`config.mk`:
```
export PLATFORM = ihp-sg13g2
export DESIGN_NAME = ondra_tone_gen
export DESIGN_NICKNAME = d
export VERILOG_FILES = /design/src/rtl/ondra_tone_gen.sv
export SDC_FILE = /design/constraint.sdc
export NUM_CORES = 1
export LEC_CHECK = 0
export ABC_AREA = 1
export BUFFER_PORTS_ARGS = -buffer_cell sg13g2_buf_2
export CORE_ASPECT_RATIO = 1.4
export CORE_MARGIN = 20
export CORE_UTILIZATION = 40
export CTS_BUF_LIST = sg13g2_buf_2 sg13g2_buf_4 sg13g2_buf_8
export CTS_CLUSTER_SIZE = 7
export DETAILED_ROUTE_END_ITERATION = 12
export PLACE_DENSITY = 0.63
export SETUP_SLACK_MARGIN = 0.15
export SLEW_MARGIN = 20
export SYNTH_ARGS = -nofsm -noshare
export SYNTH_HDL_FRONTEND = slang
export SYNTH_SLANG_ARGS = --single-unit
```
`constraint.sdc`:
```
create_clock -name clk_sys -period 6 [get_ports clk_sys]
set_clock_uncertainty 0.05 [all_clocks]
set_input_delay 0.6 -clock clk_sys [delete_from_list [all_inputs] [get_ports clk_sys]]
set_output_delay 0.6 -clock clk_sys [all_outputs]
set_load 0.05 [all_outputs]
```
`src/rtl/ondra_tone_gen.sv`:
```
// Multi-channel square-wave tone generator with a registered volume mix.
// Optional macro ONDRA_TONE_PRESET_EN adds the snd input, which drives channel 0 from fixed preset dividers.
module ondra_tone_gen #(
  parameter  int CHANNELS  = 4,
  parameter  int VOL_WIDTH = 4,
  localparam int CW        = (CHANNELS > 1) ? $clog2(CHANNELS) : 1,
  localparam int AW        = CW + 2,
  localparam int OW        = VOL_WIDTH + $clog2(CHANNELS + 1)
) (
  input  logic                clk_sys,
  input  logic                reset,
  input  logic                ce,
  input  logic                wr,
  input  logic [AW-1:0]       addr,
  input  logic [7:0]          din,
`ifdef ONDRA_TONE_PRESET_EN
  input  logic [2:0]          snd,
`endif
  output logic [CHANNELS-1:0] tone,
  output logic [OW-1:0]       AUDIO
);

  logic [7:0]           stage_q [CHANNELS];
  logic [7:0]           stage_d [CHANNELS];
  logic [15:0]          div_q   [CHANNELS];
  logic [15:0]          div_d   [CHANNELS];
  logic [15:0]          cnt_q   [CHANNELS];
  logic [15:0]          cnt_d   [CHANNELS];
  logic [VOL_WIDTH-1:0] vol_q   [CHANNELS];
  logic [VOL_WIDTH-1:0] vol_d   [CHANNELS];
  logic [CHANNELS-1:0]  en_q, en_d, tone_d;
  logic [OW-1:0]        audio_d;

  logic [15:0]          eff_div [CHANNELS];
  logic [VOL_WIDTH-1:0] eff_vol [CHANNELS];
  logic [CHANNELS-1:0]  eff_en, locked, reload;
  logic [CHANNELS-1:0]  wr_lo, wr_hi, wr_ctl;

  logic [CW-1:0] ch_sel;
  logic [1:0]    reg_sel;
  assign ch_sel  = addr[AW-1:2];
  assign reg_sel = addr[1:0];

  function automatic logic [15:0] minus_one(input logic [15:0] d);
    return (d == 16'd0) ? 16'd0 : d - 16'd1;
  endfunction

`ifdef ONDRA_TONE_PRESET_EN
  logic [2:0] snd_q;

  function automatic logic [15:0] preset_div(input logic [2:0] s);
    case (s)
      3'd1:    return 16'd10417;
      3'd2:    return 16'd6601;
      3'd3:    return 16'd4837;
      3'd4:    return 16'd2928;
      3'd5:    return 16'd2653;
      3'd6:    return 16'd2477;
      3'd7:    return 16'd2282;
      default: return 16'd0;
    endcase
  endfunction
`endif

  // Effective channel settings: registers, unless a preset owns channel 0.
  always_comb begin
    for (int i = 0; i < CHANNELS; i++) begin
      eff_en[i]  = en_q[i];
      eff_div[i] = div_q[i];
      eff_vol[i] = vol_q[i];
      locked[i]  = 1'b0;
      reload[i]  = 1'b0;
    end
`ifdef ONDRA_TONE_PRESET_EN
    if (snd != 3'd0) begin
      locked[0]  = 1'b1;
      eff_en[0]  = 1'b1;
      eff_div[0] = preset_div(snd);
      eff_vol[0] = '1;
    end
    reload[0] = (snd != snd_q);
`endif
  end

  // Out-of-range channel indices never match, so those writes fall away.
  always_comb begin
    for (int i = 0; i < CHANNELS; i++) begin
      wr_lo[i]  = wr && (int'(ch_sel) == i) && (reg_sel == 2'd0);
      wr_hi[i]  = wr && (int'(ch_sel) == i) && (reg_sel == 2'd1);
      wr_ctl[i] = wr && (int'(ch_sel) == i) && (reg_sel == 2'd2);
    end
  end

  // NOTE: every always_comb output gets a default before any branch; this keeps
  // the block purely combinational and prevents latch inference.
  always_comb begin
    tone_d  = tone;
    audio_d = '0;
    for (int i = 0; i < CHANNELS; i++) begin
      stage_d[i] = stage_q[i];
      div_d[i]   = div_q[i];
      en_d[i]    = en_q[i];
      vol_d[i]   = vol_q[i];
      cnt_d[i]   = cnt_q[i];

      if (wr_lo[i]) stage_d[i] = din;
      if (wr_hi[i]) div_d[i]   = {din, stage_q[i]};
      if (wr_ctl[i]) begin
        en_d[i]  = din[0];
        vol_d[i] = din[VOL_WIDTH:1];
      end

      // Priority: preset change, enable edge, divider commit, idle, count.
      if (reload[i]) begin
        cnt_d[i]  = eff_en[i] ? minus_one(eff_div[i]) : 16'd0;
        tone_d[i] = 1'b0;
      end else if (wr_ctl[i] && din[0] && !en_q[i] && !locked[i]) begin
        cnt_d[i]  = minus_one(div_q[i]);
        tone_d[i] = 1'b0;
      end else if (wr_hi[i] && en_q[i] && !locked[i]) begin
        cnt_d[i] = minus_one({din, stage_q[i]});
      end else if (!eff_en[i] || (eff_div[i] == 16'd0)) begin
        cnt_d[i]  = 16'd0;
        tone_d[i] = 1'b0;
      end else if (ce) begin
        if (cnt_q[i] == 16'd0) begin
          cnt_d[i]  = minus_one(eff_div[i]);
          tone_d[i] = ~tone[i];
        end else begin
          cnt_d[i] = cnt_q[i] - 16'd1;
        end
      end

      if (tone[i]) audio_d = audio_d + OW'(eff_vol[i]);
    end
  end

  // NOTE: the per-channel register arrays are reset explicitly because
  // a reset must leave every channel silent and unprogrammed.
  always_ff @(posedge clk_sys or posedge reset) begin
    if (reset) begin
      for (int i = 0; i < CHANNELS; i++) begin
        stage_q[i] <= '0;
        div_q[i]   <= '0;
        cnt_q[i]   <= '0;
        vol_q[i]   <= '0;
      end
      en_q  <= '0;
      tone  <= '0;
      AUDIO <= '0;
    end else begin
      for (int i = 0; i < CHANNELS; i++) begin
        stage_q[i] <= stage_d[i];
        div_q[i]   <= div_d[i];
        cnt_q[i]   <= cnt_d[i];
        vol_q[i]   <= vol_d[i];
      end
      en_q  <= en_d;
      tone  <= tone_d;
      AUDIO <= audio_d;
    end
  end

`ifdef ONDRA_TONE_PRESET_EN
  always_ff @(posedge clk_sys or posedge reset) begin
    if (reset) snd_q <= 3'd0;
    else       snd_q <= snd;
  end
`endif

endmodule
```
==> qor.txt, run 1 <==
Status = finished with violations
Failing checks = max-fanout violations
Core footprint = 55000 um2
Initial antenna violation count = 0
CTS Hold Bufs = 0
Share of layout cells above drive strength 1 = 11.1%
I/O Buffers = 25
Synthesized area = 22300 um2
Placed cell area = 22600 um2
Max Root-Sink Buffers = 3
Ys Warns = 1
Top Layer Used = Metal5
Final wirelength = 44500 um
Most used cell, CP = nor2_2
Reg clk slew, reported paths = 30 ps
Complex-gate fraction of the synthesized area = 14.3%
Critical path capture point type = flip-flop
Worst Hold Class = reg2reg
Buf+Inv Stages, Crit Path = 2
Clock Tree Root = buf_8
Metal4 wire len = 2020 um
Worst vdd ir = 0.00718 V
Antenna cells = 0
Largest net degree at the start of global routing = 17
Most frequent cells in the layout = 331 x nand2_1, 190 x dfrbpq_1, 172 x o21ai_1, 152 x a21oi_1, 147 x nor2_1
Worst path max stage delay = 320 ps
Iter 0 DRT Violations = 629
FF+latch count, synth = 190
Worst-path fanout max = 8
Post-synthesis xor/xnor area fraction = 5.61%
Vias in the first global route = 10800
Seq/Total Area, Yosys = 41.8%
Wire per inst = 25.3 um
Synthesized netlist cell count = 1647
Fin worst setup slack = 3370 ps
Cts repair resizes = 0
Unrepaired setup endpoints after global routing = false
Row count = 73
Slew headroom = 77.6%
Metal3 Wirelength = 17400 um
CP Class = reg2reg
LEAKAGE = 2040 nW
WP data arrival = 2780 ps
Synth Net Count = 1663
Startpoint types = flip-flop
PwrDens = 195 nW/um2
Max-slew violation count = 0
First-pass GRT wire length = 70300 um
Crit path max-delay family = simple AND/OR/NAND/NOR gates
MaxCap Viol Count = 0
# DRC = 0
Critical path, cell by cell = nor3_2 -> nand2_2 -> nor2_2 -> nand2_2 -> nor2_2 -> nand2_2 -> nor2_2 -> nand2_2 -> nor2_2 -> nand3_1 -> nor2_2 -> nand3_1 -> nand2_2 -> nor2_2 -> nand2b_1 -> buf_1 -> inv_1 -> nor2_1 -> a21oi_1
Area share of and/or/nand/nor cells after synthesis = 29.9%
Die height = 319 um
Dpl cells = 1711
Leading post-synthesis cells by cell area = dfrbpq_1 42%, nand2_1 11%, o21ai_1 7.0%
Slowest-stage cell, CP = nand3_1
TAP cells = 0
Count of non-filler cells in the finished layout = 1762
Num CTS Buffers = 49
# clock sinks = 190
CTS H-tree lvls = 5
Gr usage total = 7.72%
Wire length on Metal2 = 25000 um
Final setup viols = 0
Final Hold Fails = 0
Max-fanout violation count = 1
Tightest Pin Transition = 561 ps
Initial Util = 40.5%
I/O pin count = 27
Prevailing post-synth register cell = dfrbpq_1
Commonest non-fill, non-tap cell in the layout = nand2_1
Setup Buffers After CTS = 0
Area leader, netlist = dfrbpq_1
RePlAce Congestion = 0.463
Synth unique cells = 33
Die area = 76400 um2
Total iterations of the first detailed-routing run = 5
Max Clk Rate = 380 MHz
Mean Syn Cell Area = 13.5 um2
Setup TNS = 0 ps
Width of the die = 239 um
CTS tree = done
Post-route ant nets = 0
Multiplexer area fraction after synthesis = 1.14%
Hpwl dp = 34700 um
Clock latency on the worst-skew pair = 320 ps
Vias per inst = 6.34
Fin crit period = 2630 ps
Total congestion overflow = 0
Largest family of logic cells by synthesized area = simple AND/OR/NAND/NOR gates
WP data required = 6150 ps
Post-synth top area share = 41.8%
Fin area = 23700 um2
Area Growth Syn to Fin = 6.57%
Nets@finish = 1778
Post-placement worst setup slack = 3290 ps
DR vias = 11200
Tcrit/Tclk final = 43.9%
## area by class of cell
| cell class | instances | area (um2) |
|---|---|---|
| Multi-Input combinational cell | 1230 | 11300 |
| Fill cell | 3469 | 31200 |
| Tie cell | 1 | 7.26 |
| Sequential cell | 190 | 9310 |
| Inverter | 149 | 838 |
| Clock buffer | 49 | 1160 |
| Clock inverter | 2 | 10.9 |
| Timing Repair Buffer | 141 | 1070 |
## worst register-to-register path, delay by kind of cell (launching register included)
kind,cells,stage delay (ps)
AO/OA/AOI/OAI,1,90
flip-flops,1,220
buffers and inverters,2,290
AND/OR/NAND/NOR,16,1870
## state kept, by name (all words and copies together) (netlist names)
signal	cells
AUDIO	6
eff_vol	16
stage_q	32
cnt_q	64
tone	4
div_q	64
eff_en	4
## cells in the mapped netlist, types with 15 or more instances
library cell and number:
nand2_2 34, dfrbpq_1 190, nand2b_1 28, a22oi_1 15, nand3_1 90, nand2_1 331
xnor2_1 72, buf_1 52, nor2_1 147, o21ai_1 172, nor2_2 55, nand4_1 27
a21oi_1 152, nor2b_1 17, inv_1 140
## power breakdown
| part | internal [mW] | total (mW) | switching, mW |
|---|---|---|---|
| combinational | 0.521 | 1.29 | 0.770 |
| sequential | 2.18 | 2.37 | 0.195 |
| clock | 0.599 | 0.968 | 0.367 |
| total | 3.30 | 4.63 | 1.33 |
## path summary, 6_finish.rpt
path,startpoint,endpoint,slack (ps),cells past startpoint
worst min register to register,div_q[56],div_q[56],240,2
max in group asynchronous,reset,cnt_q[17],3930,8
worst max-delay path,div_q[0],cnt_q[5],3370,19
worst max register to register,div_q[0],cnt_q[5],3370,19
min in group asynchronous,reset,div_q[55],570,2
worst min-delay path,div_q[56],div_q[56],240,2
## stage by stage
| step | hold WS, ps | util (%) | total power [mW] |
|---|---|---|---|
| 2_1_floorplan | 218 | - | 3.40 |
| 3_3_place_gp | 229 | 41.0 | 3.63 |
| 3_5_place_dp | 233 | 41.0 | 3.67 |
| 4_1_cts | 241 | 43.2 | 4.64 |
| 5_1_grt | 257 | 43.2 | 4.88 |
| 6_report | 238 | 43.2 | 4.63 |
## logic make-up (layout without fill, tap and decap cells)
family	count (synthesis)	in the layout
XOR/XNOR	86	86
other	1	1
flip-flops	190	190
multiplexers	14	14
AO/OA/AOI/OAI	345	345
buffers and inverters	226	341
AND/OR/NAND/NOR	785	785
## routing by layer
layer | global-route usage (%) | vias up
Metal4 | 0.153 | 4
Metal3 | 10.8 | 301
Metal1 | - | 5738
Metal5 | 0 | -
Metal2 | 21.1 | 5130
No activity file was read; power rests on OpenSTA's default activity.
==> run 2, diff against run 1 <==
Settings changed: ABC_AREA 1 to 0, PLACE_DENSITY 0.63 to 0.65.
Clock period 6 ns to 2.4 ns, I/O delays scaled along.
==> run 2 against run 1 <==
Compared with the run above: the flow still finishes with violations (max-fanout violations); die area fell by 0.88%; total power grew 150%; wire length decreased by 3.0%; non-clock buffer count increased by 20; worst setup slack got worse by 3100 ps; core utilization is essentially flat; maximum frequency increased by 26%; clock-buffer cell count is the same; first-iteration DRC count grew 3.7%; critical path type unchanged; largest cell class unchanged; largest power group unchanged.
==> qor.txt, run 2 <==
Dpl cells = 1420
Row count = 72
Total congestion overflow = 0
Prevailing post-synth register cell = dfrbpq_1
Slew headroom = 78.4%
Worst path max stage delay = 280 ps
Final Util = 43.2%
Wire per inst = 29.1 um
Max-fanout violation count = 1
TAP cells = 0
Metal3 Wirelength = 15800 um
First-pass GRT wire length = 67300 um
WP data required = 2550 ps
Critical path, cell by cell = or4_1 -> or4_1 -> or2_1 -> nor3_2 -> and2_1 -> or2_1 -> nor2_1 -> buf_1 -> a21oi_1 -> nand2b_1 -> o21ai_1
DR vias = 10300
I/O Buffers = 25
CTS Hold Bufs = 0
Synthesized area = 22000 um2
Largest net degree at the start of global routing = 17
Nets@finish = 1497
Final Hold Fails = 0
Clock Power Share = 21.1%
FF+latch count, synth = 190
Seq/Total Area, Yosys = 42.2%
CTS H-tree lvls = 5
Iter 0 DRT Violations = 652
Vias per inst = 6.93
Vias in the first global route = 9962
Unrepaired setup endpoints after global routing = true
Max-slew violation count = 0
I/O pin count = 27
Switch share = 26.6%
Max Root-Sink Buffers = 3
CP Class = reg2reg
Critical path capture point type = flip-flop
RePlAce Congestion = 0.464
Gr usage total = 7.55%
Synthesized netlist cell count = 1387
Width of the die = 238 um
Initial Util = 40.9%
Mean Syn Cell Area = 15.9 um2
Post-placement worst setup slack = 120 ps
Top flop regs = cnt_q (64), div_q (64), stage_q (32)
Switching power = 3.01 mW
Buf+Inv Stages, Crit Path = 1
Reg clk slew, reported paths = 30 ps
Ys Warns = 1
Post-synth top area share = 42.2%
Final wirelength = 43200 um
Top cells by count, synth = 190 x dfrbpq_1, 158 x o21ai_1, 111 x mux2_1
Share of layout cells above drive strength 1 = 7.90%
Worst vdd ir = 0.00633 V
Startpoint types = flip-flop
Status = finished with violations
Post-route ant nets = 0
Most frequent cells in the layout = 190 x dfrbpq_1, 158 x o21ai_1, 128 x buf_1, 111 x mux2_1, 104 x nor2_1
Hpwl dp = 33700 um
Fin area = 23300 um2
Setup TNS = 0 ps
Total iterations of the first detailed-routing run = 5
Worst-path fanout max = 7
Core footprint = 53800 um2
Power Total = 11.4 mW
MaxCap Viol Count = 0
Slowest-stage cell, CP = or4_1
Comb power frac = 25.0%
Antenna cells = 0
WP data arrival = 2230 ps
Metal4 wire len = 2670 um
Synth Net Count = 1403
Die height = 318 um
Failing checks = max-fanout violations
Placed cell area = 22000 um2
Worst Hold Class = in2reg
Wire length on Metal2 = 24600 um
Clock latency on the worst-skew pair = 320 ps
Synth unique cells = 38
Crit path max-delay family = simple AND/OR/NAND/NOR gates
Count of non-filler cells in the finished layout = 1481
Clock Tree Root = buf_8
LEAKAGE = 2020 nW
PwrDens = 488 nW/um2
Initial antenna violation count = 0
Die area = 75700 um2
Leading post-synthesis cells by cell area = dfrbpq_1 42%, mux2_1 9.1%, o21ai_1 6.5%
Hold WS = 107 ps
Most common cell in the netlist = dfrbpq_1
Final setup viols = 0
# DRC = 0
Area leader, netlist = dfrbpq_1
# clock sinks = 190
Max Clk Rate = 480 MHz
Area Growth Syn to Fin = 5.52%
Flop pwr share = 53.9%
Commonest non-fill, non-tap cell in the layout = dfrbpq_1
P_int = 8.34 mW
CTS tree = done
Num CTS Buffers = 49
Fin worst setup slack = 315 ps
Tightest Pin Transition = 542 ps
Fin crit period = 2090 ps
Tcrit/Tclk final = 86.9%
## run 2: cell count changes after synthesis, moves of 27 or more
cell | previous run | this run
nand2b_1 | 28 | 55
a21oi_1 | 152 | 69
nand2_2 | 34 | 2
nand3_1 | 90 | 23
nand2_1 | 331 | 93
a221oi_1 | 0 | 39
xor2_1 | 14 | 48
and2_1 | 7 | 37
nor2_2 | 55 | 5
nor3_1 | 11 | 46
nor2_1 | 147 | 104
mux2_1 | 14 | 111
inv_1 | 140 | 50
## run 2: worst paths after layout
check / from / to / slack [ps] / cells past startpoint
max in group asynchronous: reset / cnt_q[58] / 1430 / 5
worst min register to register: cnt_q[11] / cnt_q[11] / 240 / 2
worst min-delay path: din[0] / div_q[24] / 110 / 2
worst max-delay path: div_q[0] / cnt_q[9] / 310 / 11
min in group asynchronous: reset / stage_q[22] / 160 / 2
worst max register to register: div_q[0] / cnt_q[9] / 310 / 11
## run 2: layer usage
metal   global-route usage, %  part of all wire (%)  vias up
Metal1                      -                     -     5142
Metal4                  0.125                   6.2        6
Metal5                      0                 0.074        -
Metal2                   21.5                    57     4779
Metal3                   9.88                    37      339
## run 2: power by group through the flow
stage          logic, mW  clock network [mW]  registers [mW]
2_1_floorplan       2.44                   0            5.97
3_3_place_gp        2.76                   0            6.13
3_5_place_dp        2.79                   0            6.15
4_1_cts             2.82                2.43            6.12
5_1_grt             3.16                2.57            6.21
6_report            2.84                2.40            6.12
## run 2: area by class of cell
| cell class | count | area (um2) |
|---|---|---|
| sequential | 190 | 9310 |
| timing repair buffer | 161 | 1240 |
| multi-input combinational | 1028 | 11300 |
| clock buffer | 49 | 1160 |
| tie | 1 | 7.26 |
| fill | 3300 | 30600 |
| inverter | 50 | 274 |
| clock inverter | 2 | 10.9 |
## run 2: cell families (layout without fill, tap and decap cells)
logic type / count (synthesis) / in the layout / synth area share, %
flops: 190 / 190 / 42.2
mux: 111 / 111 / 9.14
other cells: 1 / 1 / 0.0329
compound gates: 309 / 309 / 14.2
simple gates: 504 / 504 / 20.7
buf+inv: 168 / 262 / 6.83
xor+xnor: 104 / 104 / 6.85
## run 2: worst reg2reg max path, stage by stage (launching register included)
cell and delay [ps]:
dfrbpq_1 230, or4_1 280, or4_1 200, or2_1 160, nor3_2 160, and2_1 180, or2_1 190, nor2_1 180
buf_1 140, a21oi_1 90, nand2b_1 90, o21ai_1 40
## run 2: timing repair
item | 4_1_cts | 5_1_grt
endpoints found under the setup margin | 6 | 38
setup buffers | 1 | 9
gates resized for setup | 0 | 9
hold endpoints to repair | 0 | 0
pin swaps | 1 | 9
==> run 3, diff against run 2 <==
Settings changed: ABC_AREA 0 to 1, CTS_CLUSTER_DIAMETER set to 30, PLACE_DENSITY 0.65 to 0.63.
Clock period 2.4 ns to 2.55 ns, I/O delays scaled along.
==> run 3 against run 2 <==
Compared with the run above: the run still ends with max-fanout violations unresolved; clock power is 5% lower; register-to-register slack worse by 20 ps; global-route usage up 0.080 points; non-clock buffer count grew 44; via count is 9.5% higher; cell area increased by 4.8%; total power fell by 3.1%; first-iteration DRC count down 12%; maximum frequency is 7.4% lower; critical path type unchanged.
==> qor.txt, run 3 (same netlist as run 1, synthesis figures left out) <==
Status = finished with violations
Failing checks = max-fanout violations
RePlAce Congestion = 0.468
Largest net degree at the start of global routing = 17
Slew headroom = 86.3%
Worst Hold Class = in2reg
Max-slew violation count = 0
# DRC = 0
DR vias = 11200
Vias in the first global route = 10700
Clock latency on the worst-skew pair = 320 ps
Setup TNS = 0 ps
Initial antenna violation count = 0
Total congestion overflow = 0
Die area = 76400 um2
Post-placement worst setup slack = 148 ps
Unrepaired setup endpoints after global routing = true
Gr usage total = 7.63%
Antenna cells = 0
Max Root-Sink Buffers = 3
Worst vdd ir = 0.0109 V
Startpoint types = flip-flop
Seq. cell area = 9310 um2
Max Clk Rate = 444 MHz
CP Class = reg2reg
Iter 0 DRT Violations = 576
Tightest Pin Transition = 342 ps
Power Total = 11.0 mW
Width of the die = 239 um
TAP cells = 0
Fin crit period = 2250 ps
I/O pin count = 27
# clock sinks = 190
Share of layout cells above drive strength 1 = 13.1%
Top flop regs = cnt_q (64), div_q (64), stage_q (32)
Fin worst setup slack = 298 ps
Filler cells = 3491
Final Hold Fails = 0
Area Growth Syn to Fin = 9.43%
CTS H-tree lvls = 5
Hold WS = 91.3 ps
Commonest non-fill, non-tap cell in the layout = nand2_1
Most frequent cells in the layout = 325 x nand2_1, 189 x dfrbpq_1, 172 x o21ai_1, 156 x buf_1, 152 x a21oi_1
Die height = 319 um
WP data arrival = 2390 ps
Post-route ant nets = 0
Hpwl dp = 34300 um
Final wirelength = 44400 um
MaxCap Viol Count = 0
Core footprint = 55000 um2
LEAKAGE = 2010 nW
Wire per inst = 24.3 um
Multi-input gate area = 11400 um2
Final setup viols = 0
Reg clk slew, reported paths = 30 ps
Row count = 73
Critical path capture point type = flip-flop
Max-fanout violation count = 1
Nets@finish = 1842
WP data required = 2690 ps
Tcrit/Tclk final = 88.3%
Initial Util = 40.5%
Worst-path fanout max = 8
CTS Hold Bufs = 0
CTS tree = done
Vias per inst = 6.15
First-pass GRT wire length = 69600 um
PwrDens = 452 nW/um2
I/O Buffers = 25
Num CTS Buffers = 49
Total iterations of the first detailed-routing run = 5
Clock Tree Root = buf_8
==> run 3: cell types whose count changed in the layout (fill, tap and decap cells not counted), sizes merged, moves of 20 or more <==
cell,previous run,this run
nand2,95,365
inv,52,151
mux2,111,14
nor2,109,202
a21oi,72,152
nand3,23,90
buf,210,254
a221oi,39,0
xor2,48,14
nor3,52,21
and2,37,7
nand2b,56,36
nor2b,38,18
nor4,24,4
==> run 3: final cells by class <==
class	count	share of cell area, %
tie cells	1	0.0298
clock buffers	49	4.74
multi-input cells	1230	46.9
inverters	149	3.45
flip-flops and latches	190	38.2
clock inverters	2	0.0447
repair buffers	205	6.66
==> run 3: metal layers <==
| metal | vias up | GRT usage, % | wire length [um] |
|---|---|---|---|
| Metal4 | 5 | 0.0734 | 1950 |
| Metal1 | 5883 | - | - |
| Metal5 | - | 0 | 86 |
| Metal2 | 5080 | 20.9 | 25400 |
| Metal3 | 270 | 10.7 | 17000 |
==> run 3: worst max-delay path, stage by stage, from the launching register on <==
cell and delay, ps:
dfrbpq_1 200, nor2_2 90, nand2_2 80, nor2_2 80, nand2b_2 70, nor2_2 80
nand2_2 70, nor2_2 90, nand2_2 80, nor2_2 90, nand2_2 70, nor2_2 80
nand3_1 170, nor3_2 160, nor3_1 120, nand2b_2 110, buf_1 150, buf_2 150
nor2_1 50, a21oi_1 80
==> run 3: through the flow <==
stage	area, um2	instances	utilization [%]
4_1_cts	23800	1773	43.3
2_1_floorplan	22300	1647	-
6_report	24400	1826	44.3
5_1_grt	24400	1826	44.3
3_5_place_dp	22600	1720	41.2
3_3_place_gp	22600	1720	41.2
==> run 3: repair_timing <==
item	4_1_cts	5_1_grt
setup buffers	2	53
pin swaps	0	24
endpoints found under the setup margin	4	63
gates resized for setup	0	39
==> run 3: worst paths after layout <==
| path | cells after the start | endpoint | slack (ps) | start |
|---|---|---|---|---|
| worst max-delay path | 19 | cnt_q[53] | 300 | div_q[48] |
| worst min-delay path | 3 | div_q[45] | 90 | din[5] |
| worst max register to register | 19 | cnt_q[53] | 300 | div_q[48] |
| worst min register to register | 2 | stage_q[12] | 240 | stage_q[12] |
| max in group asynchronous | 5 | stage_q[18] | 1500 | reset |
| min in group asynchronous | 3 | div_q[12] | 400 | reset |
==> run 3: power by group <==
group	switching, mW	total, mW	internal, mW
combinational	1.83	3.16	1.32
clock	0.862	2.27	1.41
sequential	0.451	5.57	5.12
total	3.15	11.0	7.86
